$ cat config.mk
export PLATFORM = ihp-sg13g2
export DESIGN_NAME = scan_sequencer
export DESIGN_NICKNAME = d
export VERILOG_FILES = /design/src/rtl/scan_sequencer.sv
export SDC_FILE = /design/constraint.sdc
export NUM_CORES = 1
export LEC_CHECK = 0
export BUFFER_PORTS_ARGS = -buffer_cell sg13g2_buf_2
export CAP_MARGIN = 15
export CORE_UTILIZATION = 52
export DETAILED_ROUTE_END_ITERATION = 16
export PLACE_DENSITY = 0.77
export SYNTH_ARGS = -nofsm -noshare
export SYNTH_HDL_FRONTEND = slang
export SYNTH_SLANG_ARGS = --single-unit
$ cat constraint.sdc
create_clock -name clk -period 1.12 [get_ports clk]
set_input_delay 0.224 -clock clk [delete_from_list [all_inputs] [get_ports clk]]
set_output_delay 0.224 -clock clk [all_outputs]
set_load 0.02 [all_outputs]
$ cat src/rtl/scan_sequencer.sv
// ---------------------------------------------------------------------------
// scan_sequencer
//
// Steps a downstream 2:4 decoder through the enabled channels of a 4-bit
// mask. Each channel is held for dwell+1 cycles. A pass is one visit to
// every enabled channel. In single-shot mode the block stops after one pass
// and pulses done. In free-run mode it repeats passes and pulses wrap on the
// first cycle of each new pass.
//
// Ports
//   clk    : clock; all state changes on its rising edge
//   rst    : synchronous active-high reset
//   start  : scan request; accepted only in IDLE, with stop=0 and mask!=0
//   stop   : abort; takes priority over start and over channel advance
//   mode   : 0 = single-shot, 1 = free-run (latched when start is accepted)
//   mask   : channel-enable set, bit i = channel i (latched at start)
//   dwell  : each channel is held for dwell+1 cycles (latched at start)
//   D      : registered channel select code for the decoder
//   En     : registered decoder enable, high while scanning
//   busy   : high while scanning (same as En)
//   done   : 1-cycle pulse when a single-shot pass ends
//   wrap   : 1-cycle pulse on the first cycle of each repeated free-run pass
// ---------------------------------------------------------------------------
module scan_sequencer #(
  parameter int DWELL_W = 8
) (
  input  logic               clk,
  input  logic               rst,
  input  logic               start,
  input  logic               stop,
  input  logic               mode,
  input  logic [3:0]         mask,
  input  logic [DWELL_W-1:0] dwell,
  output logic [1:0]         D,
  output logic               En,
  output logic               busy,
  output logic               done,
  output logic               wrap
);

  typedef enum logic {
    IDLE = 1'b0,
    SCAN = 1'b1
  } state_t;

  state_t             state_q;
  logic [1:0]         d_q;
  logic               done_q;
  logic               wrap_q;
  logic [DWELL_W-1:0] cnt_q;
  logic [DWELL_W-1:0] dwell_q;
  logic               mode_q;
  logic [3:0]         mask_q;

  logic [1:0]         firstCh_d;
  logic [1:0]         nextCh_d;
  logic               passEnd_d;
  logic [1:0]         idx;

  // Channel search. firstCh_d is the lowest set bit of the live mask input,
  // used when a start is accepted. nextCh_d is the next set bit of the
  // latched mask, searching upward from d_q+1 and wrapping modulo 4. The
  // loops run downward so the nearest candidate is assigned last and wins.
  // When only one mask bit is set, the search ends on d_q itself at offset 4.
  // A pass ends whenever the search does not move strictly upward.
  always_comb begin
    firstCh_d = 2'd0;
    for (int i = 3; i >= 0; i--) begin
      if (mask[i]) firstCh_d = 2'(i);
    end

    nextCh_d = d_q;
    idx      = 2'd0;
    for (int i = 4; i >= 1; i--) begin
      idx = d_q + 2'(i);
      if (mask_q[idx]) nextCh_d = idx;
    end

    passEnd_d = (nextCh_d <= d_q);
  end

  // Sequencer state machine. Reset has priority over everything. done and
  // wrap default low so that each is a single-cycle pulse. The dwell counter
  // reaching zero marks the last cycle on the current channel. Stop leaves D
  // where it was and raises no pulse.
  always_ff @(posedge clk) begin
    if (rst) begin
      state_q <= IDLE;
      d_q     <= 2'd0;
      done_q  <= 1'b0;
      wrap_q  <= 1'b0;
      cnt_q   <= '0;
      dwell_q <= '0;
      mode_q  <= 1'b0;
      mask_q  <= 4'd0;
    end else begin
      done_q <= 1'b0;
      wrap_q <= 1'b0;
      case (state_q)
        IDLE: begin
          if (start && !stop && (mask != 4'd0)) begin
            mode_q  <= mode;
            mask_q  <= mask;
            dwell_q <= dwell;
            d_q     <= firstCh_d;
            cnt_q   <= dwell;
            state_q <= SCAN;
          end
        end
        SCAN: begin
          if (stop) begin
            state_q <= IDLE;
          end else if (cnt_q == '0) begin
            cnt_q <= dwell_q;
            if (passEnd_d && !mode_q) begin
              state_q <= IDLE;
              done_q  <= 1'b1;
            end else begin
              d_q    <= nextCh_d;
              wrap_q <= passEnd_d;
            end
          end else begin
            cnt_q <= cnt_q - 1'b1;
          end
        end
        default: state_q <= IDLE;
      endcase
    end
  end

  assign D    = d_q;
  assign En   = (state_q == SCAN);
  assign busy = (state_q == SCAN);
  assign done = done_q;
  assign wrap = wrap_q;

endmodule

* Word level (Yosys, flattened, before mapping)
Cells that the tools add are included.
Storage, ports and cells: flip-flop bits (word level) 26, input port bits 17, output and inout bits 6, word-level logic and storage cells 62
Operators by class: magnitude comparators 4, add/subtract/negate cells 4, reduce and logical (&&, ||, !) cells 12, bitwise gates (word level) 2, eq/ne operators 4, mux-type cells 28
Operators with widths (number):
- 8-bit 2-to-1 mux | 3
- 2-bit 2-to-1 mux | 11
- 8-bit one-hot mux with 2 select lines | 1
- 2-bit by 3-bit < comparator with 1-bit output (second input constant) | 3
- 8-bit logical NOT | 1
- 1-bit 2-to-1 mux | 8
- 8-bit by 1-bit subtractor with 8-bit output (second input constant) | 1
- 1-bit binary-select mux with 2-bit select | 3
- 2-bit != test (second input constant) | 3
- 5-bit OR reduction | 1
- 2-bit adder (second input constant) | 2
- 2-bit one-hot mux with 2 select lines | 1
- 2-bit AND reduction | 2
- 4-bit AND reduction | 1
- 4-bit nonzero test | 1
- 4-bit OR reduction | 1
- 1-bit logical AND | 3
- 2-bit by 1-bit adder with 2-bit output (second input constant) | 1
- 2-bit <= comparator | 1
- 1-bit logical NOT | 2
- 2-bit by 1-bit != test with 1-bit output (second input constant) | 1
- 1-bit inverter | 2
- 1-bit one-hot mux with 2 select lines | 1

* Depth between registers and ports, before layout
Gate-level depths: netlist of the first run.
word-level depth 12, mapped depth 7, mapped depth without buffers 5

* Worst setup path before layout of the first run
Ideal clock, no wire load.
kind register -> register, start point register cnt_q[0], end point register cnt_q[1], stages on the path, launching flop included 8, required time 982 ps, arrival 958 ps, setup slack 23 ps, buffers on the path 2, library setup time 138 ps, period minus slack after synthesis 1097 ps, path through dfrbpq_1 or4_1 buf_4 or2_1 buf_4 mux2_2 nand2_1 a221oi_1
On the way: longest elaborated chain between the ends 4, elaborated cells between the ends (all ways) 5, those cells by class add/sub: 1; mux: 3; reduce/logical: 1
Ends and longest elaborated chain:
- from (decl) | RTL line 50 | logic [DWELL_W-1:0] cnt_q;
- from (signal assigned) | RTL line 106 | cnt_q <= dwell;
- from (signal assigned) | RTL line 114 | cnt_q <= dwell_q;
- from (signal assigned) | RTL line 123 | cnt_q <= cnt_q - 1'b1;
- 8-bit by 1-bit subtractor with 8-bit output / 8-bit logical NOT (equally long branches) | RTL line 123, 113
- 8-bit 2-to-1 mux (*) | RTL line 113 | end else if (cnt_q == '0) begin
- 8-bit 2-to-1 mux (*) | RTL line 111 | if (stop) begin
- 8-bit one-hot mux with 2 select lines (*) | RTL line 99 | case (state_q)
Every way passes the cells marked *; elsewhere a longest branch is shown, timed or not. The select of a mux whose other input is x is not followed. A chain may end at the register's enable or synchronous reset.

* Final worst setup path of the first run
start point register cnt_q[6], end point register cnt_q[1]
On the way: longest elaborated chain between the ends 4
Ends and longest elaborated chain (RTL line):
- 8-bit logical NOT | 113
- 8-bit 2-to-1 mux | 113
- 8-bit 2-to-1 mux | 111
- 8-bit one-hot mux with 2 select lines | 99
No other way between the ends. The select of a mux whose other input is x is not followed.

==> results of run 1 <==
## area by class of cell
type | instances | area [µm²]
Timing Repair Buffer | 51 | 434
Clock inverter | 2 | 10.9
Tie cell | 26 | 189
Fill cell | 249 | 1560
Multi-Input combinational cell | 130 | 1300
Clock buffer | 5 | 72.6
Sequential cell | 26 | 1280
Inverter | 15 | 81.6
## cell usage after synthesis
cell type | instances | area, µm²
nand2_1 | 30 | 218
dfrbpq_1 | 26 | 1270
o21ai_1 | 20 | 181
a21oi_1 | 17 | 154
inv_1 | 15 | 81.6
a221oi_1 | 11 | 160
buf_1 | 7 | 50.8
nand2b_1 | 7 | 63.5
nor2_1 | 6 | 43.5
nor2b_1 | 6 | 54.4
nor3_1 | 5 | 45.4
nor4_1 | 5 | 54.4
buf_2 | 3 | 27.2
and2_1 | 2 | 18.1
buf_4 | 2 | 29.0
mux2_1 | 2 | 36.3
nand2_2 | 2 | 21.8
nand3b_1 | 2 | 25.4
or2_1 | 2 | 18.1
or4_1 | 2 | 29.0
a21o_1 | 1 | 12.7
a21oi_2 | 1 | 14.5
a22oi_1 | 1 | 10.8
and3_1 | 1 | 12.7
buf_8 | 1 | 23.6
mux2_2 | 1 | 20.0
nand3_1 | 1 | 9.07
nand4_1 | 1 | 10.9
or2_2 | 1 | 10.9
or3_2 | 1 | 14.5
or4_2 | 1 | 16.3
tiehi | 1 | 7.26
xnor2_1 | 1 | 14.5
## cells by family after synthesis
kind of cell    share of synthesized area (%)
mux                                      2.04
simple gates                             24.1
other cells                             0.263
xor+xnor                                0.525
buf+inv                                  7.68
compound gates                           19.3
flops                                    46.1
## how the worst max path moves through the flow
stage	endpoint	slack, ns	cells past startpoint
2_1_floorplan	cnt_q[1]$_SDFFE_PP0P_	0.02	7
3_3_place_gp	mask_q[1]$_SDFFE_PP0P_	0.006	7
3_5_place_dp	mode_q$_SDFFE_PP0P_	-0.05	7
4_1_cts	D[1]$_SDFFE_PP0P_	0.001	5
5_1_grt	cnt_q[1]$_SDFFE_PP0P_	-0.06	5
6_report	cnt_q[1]$_SDFFE_PP0P_	0.01	5
## where the power goes
group          total, mW  switching [mW]  internal, mW
clock network      0.373           0.203         0.171
logic              0.333           0.181         0.152
registers           1.35          0.0294          1.32
total               2.05           0.413          1.64
## placed cells by master, fill, tap and decap left out, types with 2 or more instances in the layout
cell type / Yosys / final
dfrbpq_1: 26 / 23
or2_2: 1 / 2
inv_1: 15 / 17
buf_1: 7 / 24
or4_1: 2 / 2
dfrbpq_2: 0 / 3
nand2_1: 30 / 29
buf_4: 2 / 5
nand2_2: 2 / 3
nand3b_1: 2 / 2
a221oi_1: 11 / 11
nor4_2: 0 / 2
a21oi_1: 17 / 17
buf_2: 3 / 26
mux2_1: 2 / 2
nor2_1: 6 / 6
and2_1: 2 / 2
nor2b_1: 6 / 6
nor4_1: 5 / 3
tiehi: 1 / 26
o21ai_1: 20 / 20
nor3_1: 5 / 4
nand2b_1: 7 / 7
## repair_timing
| action | 4_1_cts | 5_1_grt |
|---|---|---|
| resized for setup | 2 | 7 |
| endpoints found under the setup margin | 3 | 8 |
| setup buffers | 1 | 3 |
| cloned | 0 | 0 |
| pin swaps | 1 | 8 |
| hold endpoints to repair | 0 | 0 |
## metrics by stage
stage	area, µm²	setup slack (ns)	utilization, %	power [mW]
after floorplan	2940	0.0233	-	1.58
after global placement	3220	0.00616	65.2	1.65
after detailed placement	3220	-0.0455	65.2	1.66
after CTS	3320	0.00100	67.3	2.04
after global routing	3370	-0.0607	68.4	2.13
final	3370	0.0104	68.4	2.05
## critical path: stages, from the launching register on
cell      delay, ns
dfrbpq_2       0.19
or4_2          0.26
or2_2          0.18
mux2_2         0.16
nand2_2        0.05
a221oi_1       0.14
## routing by layer
metal   track usage (%)  vias up  wire [µm]
Metal1                -      777          -
Metal2             18.8      704       3140
Metal3             11.0       42       2420
Metal4           0.0847        0        189
Metal5                0        -          0
## sequential cells by signal, summed over array words and instances, names as in the netlist
| register | count |
|---|---|
| wrap | 1 |
| dwell_q | 8 |
| mode_q | 1 |
| D | 2 |
| cnt_q | 8 |
| mask_q | 4 |
| En | 1 |
| done | 1 |
==> reports/results.ini, run 1 <==
[outcome]
status=finished, final reports clean

[sta]
holdWs_ns=0.203
min_period_ns=1.11
setup_tns_ns=0
rsz0062_at_grt=yes
fin_crit_sh_pct=99.1
setup_viol=0
final-hold-violation-count=0
fmax_ghz=0.901
skew_ns=0.00384
slew_headroom_pct=92.6
drv_fanout=0
worst_pin_slew_ns=0.185
slew_viol_final=0

[power_and_ir_drop]
max-vdd-ir-drop_mv=11.8
p_leak_nw=113
power_density_mw_per_mm2=609

[clock_network]
clk_latency_ns=0.20
cts_root_buf=buf_4
cts.sinks=26
cts_inserted_buffers=5
path_clk_slew_ns=0.05
cts_hold_buf=0
htree_levels=2
cts_tree=built
cts_max_path_buffers=2

[global_routing]
antenna_found_initial=0
track_usage_pct=7.23
grt-ovfl-total=0
grt_max_degree=9
grt_pass1_vias=1504
grt_pass1_wl_um=9130

[layout]
syn_to_final_growth_pct=22.0
layout.nets=272
antenna_cells=0
drive_gt1_share_pct=18.4
instances_no_fill=255

[floorplan]
num_io_pins=23
core_area_mm2=0.00493
dieArea_mm2=0.0116
die_x_um=108
die_h_um=108
n_tap_cell=0
rows=18
start_util_pct=56.0

[routing]
via_per_inst=5.97
wl_per_cell_um=22.5
drt_iter0_drc=105
drt-pass1-iter-count=4
drt_wl_total_um=5750
drc_errors=0
vias=1523
ant_nets=0

[setup_path]
start_kind=flip-flop
crit_path_end_kind=flip-flop
r2r-end=cnt_q[1]$_SDFFE_PP0P_
arrival_ns=1.17
crit_required_ns=1.18
timing.rr.start=cnt_q[6]$_SDFFE_PP0P_
rrSetupSlack_ns=0.01
crit_start=cnt_q[6]$_SDFFE_PP0P_
path_class=reg2reg
cp_max_fo=5
reg2reg_depth=5

[flow_run]
cap_viol_max_count=0

[placement]
portBuffers=22
hpwl_um=4500
place_inst=244
gp_congestion=0.495

[yosys]
ys_types=33
avgSynthCellArea_um2=14.9
synth-seq-cells=26
yosys_warnings=1
synth_cells=185
synthesis.area_mm2=0.00276
ys_seq_area_share_pct=46.1

[hold_path]
holdCritPathClass=in2reg
min_path_cells=3
min_from=dwell[2]
min_delay_worst_endpoint=dwell_q[2]$_SDFFE_PP0P_

Power figures use the tool's default switching activity.
==> run 2: changes to the inputs <==
--- a/config.mk
+++ b/config.mk
@@ -5,11 +5,13 @@
 export SDC_FILE = /design/constraint.sdc
 export NUM_CORES = 1
 export LEC_CHECK = 0
+export ABC_AREA = 1
 export BUFFER_PORTS_ARGS = -buffer_cell sg13g2_buf_2
 export CAP_MARGIN = 15
 export CORE_UTILIZATION = 52
+export CTS_CLUSTER_SIZE = 7
 export DETAILED_ROUTE_END_ITERATION = 16
-export PLACE_DENSITY = 0.77
+export PLACE_DENSITY = 0.76
 export SYNTH_ARGS = -nofsm -noshare
 export SYNTH_HDL_FRONTEND = slang
 export SYNTH_SLANG_ARGS = --single-unit
==> reports/results.ini, run 2 <==
[placement]
gp_congestion=0.467
dp_slack_ns=-0.0897
portBuffers=22
hpwl_um=4430
placed_area_mm2=0.00366

[layout]
multi_input_area_mm2=0.00150
drive_gt1_share_pct=27.2
syn_to_final_growth_pct=38.7
layout.nets=350
mostFrequentLayoutCells=buf_1, o21ai_1, inv_1
top_regs=cnt_q (8), dwell_q (8), mask_q (4)
antenna_cells=0
fin_area_mm2=0.00399
nFillCells=262
ff_latch_area_mm2=0.00128
final_common_cell=buf_1

[yosys]
synthMuxAreaShare_pct=0
synthesis.area_mm2=0.00288
synth_comb_area_leader=simple AND/OR/NAND/NOR gates
yosys_warnings=1
avgSynthCellArea_um2=13.0
synth_compound_area_share_pct=19.0
synth_common_cells=nand2_1, o21ai_1, inv_1
synth_top_area_share_pct=44.2
synth_xor_area_share_pct=1.01
ys_types=24
ys.flop_type=dfrbpq_1
synth_area_leaders=dfrbpq_1, o21ai_1, nand2_1
synthSimpleGateAreaFrac_pct=26.5
yosysMostFrequentCell=nand2_1
synth_top_cell_by_area=dfrbpq_1
synth_cells=221
synth-seq-cells=26
ys_seq_area_share_pct=44.2

[power_and_ir_drop]
p_clk_share_pct=16.8
power_frac_seq_pct=59.5
p_sw_mw=0.536
power_density_mw_per_mm2=574
p_leak_nw=101
max-vdd-ir-drop_mv=7.28
switching_share_pct=23.4
power_frac_comb_pct=23.7
cell_internal_pwr_mw=1.76

[sta]
rsz0062_at_grt=yes
setup_viol=11
skew_ns=0.00899
holdWs_ns=0.149
fmax_ghz=0.810
final-hold-violation-count=0
drv_fanout=0
fin_crit_sh_pct=110
slew_headroom_pct=92.9
slew_viol_final=0
min_period_ns=1.23
setup_tns_ns=-0.789
setup_slack_ns=-0.115
worst_pin_slew_ns=0.177

[floorplan]
dieArea_mm2=0.0120
die_x_um=109
die_h_um=109
core_area_mm2=0.00531
rows=19
start_util_pct=54.2
n_tap_cell=0
num_io_pins=23

[global_routing]
grt_max_degree=9
grt-ovfl-total=0
antenna_found_initial=0
grt_pass1_wl_um=9720
grt_pass1_vias=1723
track_usage_pct=7.04

[routing]
ant_nets=0
metal3WireLength_um=2490
drt_wl_total_um=5890
drt-pass1-iter-count=4
vias=1717
wl_per_cell_um=17.6
drc_errors=0
wl_metal2_um=3130
dr_wl_metal4_um=250
drt_iter0_drc=89
via_per_inst=5.14

[clock_network]
cts_max_path_buffers=2
clk_latency_ns=0.20
cts_inserted_buffers=5
cts.sinks=26
cts_root_buf=buf_4
htree_levels=2
cts_tree=built
path_clk_slew_ns=0.05
cts_hold_buf=0

[setup_path]
crit_path_end_kind=flip-flop
start_kind=flip-flop
crit_required_ns=1.20
arrival_ns=1.32
cp_max_fo=8
path_class=reg2reg

[hold_path]
holdCritPathClass=in2reg

[outcome]
status=finished with violations
violations=negative setup slack

[flow_run]
cap_viol_max_count=0

run 2: cell types whose count changed after synthesis, moves of 4 or more:
cell	previous run	this run
nor4_1	5	1
nor2_2	0	5
a221oi_1	11	1
nand2_1	30	38
nor2_1	6	17
inv_1	15	31
a21oi_1	17	24
nand3_1	1	16
o21ai_1	20	33
nand2b_1	7	1
run 2: kinds of logic after synthesis:
group	after synthesis
AOI/OAI and AO/OA	59
xor gates and xnor gates	2
buffers and inverters	41
DFF	26
other	1
and+or+nand+nor	92
run 2: final timing paths:
| check | from | to | slack [ns] | cells after the start |
|---|---|---|---|---|
| setup / recovery | D[0]$_SDFFE_PP0P_ | D[0]$_SDFFE_PP0P_ | -0.11 | 14 |
| hold / removal | rst | cnt_q[7]$_SDFFE_PP0P_ | 0.15 | 2 |
| setup reg to reg | D[0]$_SDFFE_PP0P_ | D[0]$_SDFFE_PP0P_ | -0.11 | 14 |
| hold reg to reg | dwell_q[5]$_SDFFE_PP0P_ | dwell_q[5]$_SDFFE_PP0P_ | 0.31 | 2 |
run 2: metal layers:
layer   track usage (%)  up-vias  part of all wire (%)
Metal5                0        -                  0.36
Metal4                0        2                   4.2
Metal2             18.6      734                    53
Metal3             10.7       48                    42
Metal1                -      933                     -
run 2: critical path: stages (launching register included):
cell,delay [ns]
dfrbpq_2,0.20
buf_8,0.09
inv_8,0.03
nand2_2,0.03
nand3_1,0.11
nand2_1,0.08
nand2_2,0.05
buf_1,0.07
buf_1,0.06
buf_1,0.06
a21oi_1,0.08
o21ai_1,0.09
nand3_1,0.05
nand2_1,0.06
nor2b_1,0.06
run 2: area by class of cell:
| type | instances | area share [%] |
|---|---|---|
| Multi-Input combinational cell | 153 | 37.5 |
| Timing Repair Buffer | 88 | 18.4 |
| Inverter | 33 | 4.95 |
| Clock inverter | 2 | 0.273 |
| Tie cell | 26 | 4.73 |
| Sequential cell | 26 | 32.1 |
| Clock buffer | 6 | 2.00 |
run 2: metrics by stage:
| step | total power [mW] | utilization, % | std cells |
|---|---|---|---|
| final | 2.29 | 75.2 | 334 |
| after global routing | 2.40 | 75.2 | 334 |
| after CTS | 2.23 | 72.5 | 330 |
| after detailed placement | 1.82 | 69.0 | 317 |
| after global placement | 1.81 | 69.0 | 317 |
| after floorplan | 1.64 | - | 246 |
run 2: power groups by stage:
stage | clock [mW] | sequential, mW | combinational [mW]
floorplan | 0 | 1.38 | 0.266
global placement | 0 | 1.38 | 0.434
detailed placement | 0 | 1.38 | 0.444
CTS | 0.394 | 1.36 | 0.475
global route | 0.428 | 1.37 | 0.608
finish | 0.385 | 1.36 | 0.544
run 2: what timing repair did:
action                                  in CTS  in global routing
pin swaps                                    7                 14
endpoints found under the setup margin      11                 13
cloned                                       0                  0
gates resized for setup                     11                 31
setup buffers                                5                  6
==> run 3: changes to the inputs <==
--- a/config.mk
+++ b/config.mk
@@ -12,6 +12,7 @@
 export CTS_CLUSTER_SIZE = 7
 export DETAILED_ROUTE_END_ITERATION = 16
 export PLACE_DENSITY = 0.76
+export SETUP_SLACK_MARGIN = 0.15
 export SYNTH_ARGS = -nofsm -noshare
 export SYNTH_HDL_FRONTEND = slang
 export SYNTH_SLANG_ARGS = --single-unit
==> reports/results.ini, run 3 (synthesized netlist as in run 2, its figures left out) <==
[layout]
drive_gt1_share_pct=26.4
instances_no_fill=314
syn_to_final_growth_pct=32.2
top_regs=cnt_q (8), dwell_q (8), mask_q (4)
mostFrequentLayoutCells=buf_1, o21ai_1, inv_1, nand2_1, tiehi
final_common_cell=buf_1
antenna_cells=0
layout.nets=331

[sta]
rsz0062_at_grt=yes
fmax_ghz=0.837
setup_slack_ns=-0.0742
worst_pin_slew_ns=0.178
final-hold-violation-count=0
drv_fanout=0
skew_ns=0.00524
min_period_ns=1.19
fin_crit_sh_pct=107
setup_tns_ns=-0.341
slew_viol_final=0
slew_headroom_pct=92.9
setup_viol=8

[global_routing]
grt_pass1_vias=1656
track_usage_pct=6.73
grt-ovfl-total=0
antenna_found_initial=0
grt_max_degree=9
grt_pass1_wl_um=9020

[floorplan]
dieArea_mm2=0.0120
die_x_um=109
num_io_pins=23
n_tap_cell=0
die_h_um=109
rows=19
start_util_pct=54.2
core_area_mm2=0.00531

[power_and_ir_drop]
p_sw_mw=0.517
max-vdd-ir-drop_mv=4.40
power_frac_comb_pct=21.9
power_frac_seq_pct=61.3
p_leak_nw=109
p_clk_share_pct=16.8
cell_internal_pwr_mw=1.71
power_density_mw_per_mm2=586
power_mw=2.23
switching_share_pct=23.2

[setup_path]
arrival_ns=1.28
crit_required_ns=1.20
path_class=reg2reg
cp_max_fo=5
start_kind=flip-flop
crit_path_end_kind=flip-flop
cp-endpoint=D[1]$_SDFFE_PP0P_
timing.rr.start=cnt_q[0]$_SDFFE_PP0P_
rrSetupSlack_ns=-0.07
reg2reg_depth=12
crit_start=cnt_q[0]$_SDFFE_PP0P_
r2r-end=D[1]$_SDFFE_PP0P_

[flow_run]
cap_viol_max_count=0

[routing]
wl_per_cell_um=17.6
vias=1602
ant_nets=0
drc_errors=0
via_per_inst=5.10
drt_iter0_drc=82
drt-pass1-iter-count=4
drt_wl_total_um=5530

[placement]
place_inst=301
portBuffers=22
gp_congestion=0.485
hpwl_um=4280

[outcome]
status=finished with violations
violations=negative setup slack

[clock_network]
cts_inserted_buffers=5
htree_levels=2
cts_tree=built
cts_max_path_buffers=2
path_clk_slew_ns=0.05
clk_latency_ns=0.20
cts_root_buf=buf_4
cts.sinks=26

[hold_path]
holdCritPathClass=in2reg

[run 3: cell types whose count changed in the layout (fill, tap and decap cells not counted), moves of 3 or more]
cell,before,now
buf_1,57,41
a21oi_1,16,21
a21oi_2,9,4
buf_2,28,25
inv_1,31,28
[run 3: routing by layer]
metal	routed length, µm	GRT usage [%]	up-vias
Metal3	2430	10.7	16
Metal1	-	-	896
Metal4	73	0	0
Metal5	0	0	-
Metal2	3030	17.0	690
[run 3: timing repair]
item	CTS	global route
hold buffers	0	0
endpoints found under the setup margin	13	18
gates resized for setup	17	9
setup buffers	6	0
pin swaps	11	11
[run 3: layout make-up]
type                       instances  area, µm²
multi-input combinational        153       1460
clock buffer                       5       72.6
sequential                        26       1280
inverter                          33        207
tie                               26        189
fill                             286       1500
timing repair buffer              69        586
clock inverter                     2       10.9
[run 3: metrics by stage]
stage / setup slack (ns) / hold WS, ns / area [µm²] / utilization [%]
after detailed placement: -0.0583 / 0.288 / 3560 / 67.1
after global placement: -0.0200 / 0.287 / 3560 / 67.1
final: -0.0742 / 0.149 / 3810 / 71.7
after CTS: -0.0625 / 0.144 / 3770 / 71.1
after global routing: -0.166 / 0.140 / 3810 / 71.7
after floorplan: 0.0115 / 0.272 / 3140 / -
[run 3: worst min-delay path by stage]
stage,start,end,cells past startpoint
after floorplan,dwell_q[7]$_SDFFE_PP0P_,dwell_q[7]$_SDFFE_PP0P_,2
after global placement,dwell_q[6]$_SDFFE_PP0P_,dwell_q[6]$_SDFFE_PP0P_,2
after detailed placement,dwell_q[6]$_SDFFE_PP0P_,dwell_q[6]$_SDFFE_PP0P_,2
after CTS,rst,cnt_q[7]$_SDFFE_PP0P_,2
after global routing,rst,cnt_q[7]$_SDFFE_PP0P_,2
final,rst,cnt_q[7]$_SDFFE_PP0P_,2
[run 3: worst max-delay path, cell delays in order, from the launching register on]
cell,delay (ns)
dfrbpq_2,0.19
nor2_2,0.06
nand3_1,0.11
nor2_2,0.09
nand2b_2,0.06
nor2_2,0.08
nand2b_2,0.08
buf_4,0.10
a21oi_2,0.09
nand2_2,0.08
nand2_2,0.04
nand2_2,0.05
nor2b_2,0.04
[run 3: power groups by stage]
stage / logic (mW) / registers (mW) / clock network, mW
finish: 0.488 / 1.37 / 0.375
global route: 0.543 / 1.37 / 0.418
CTS: 0.467 / 1.37 / 0.385
detailed placement: 0.419 / 1.38 / 0
global placement: 0.412 / 1.38 / 0
floorplan: 0.277 / 1.38 / 0
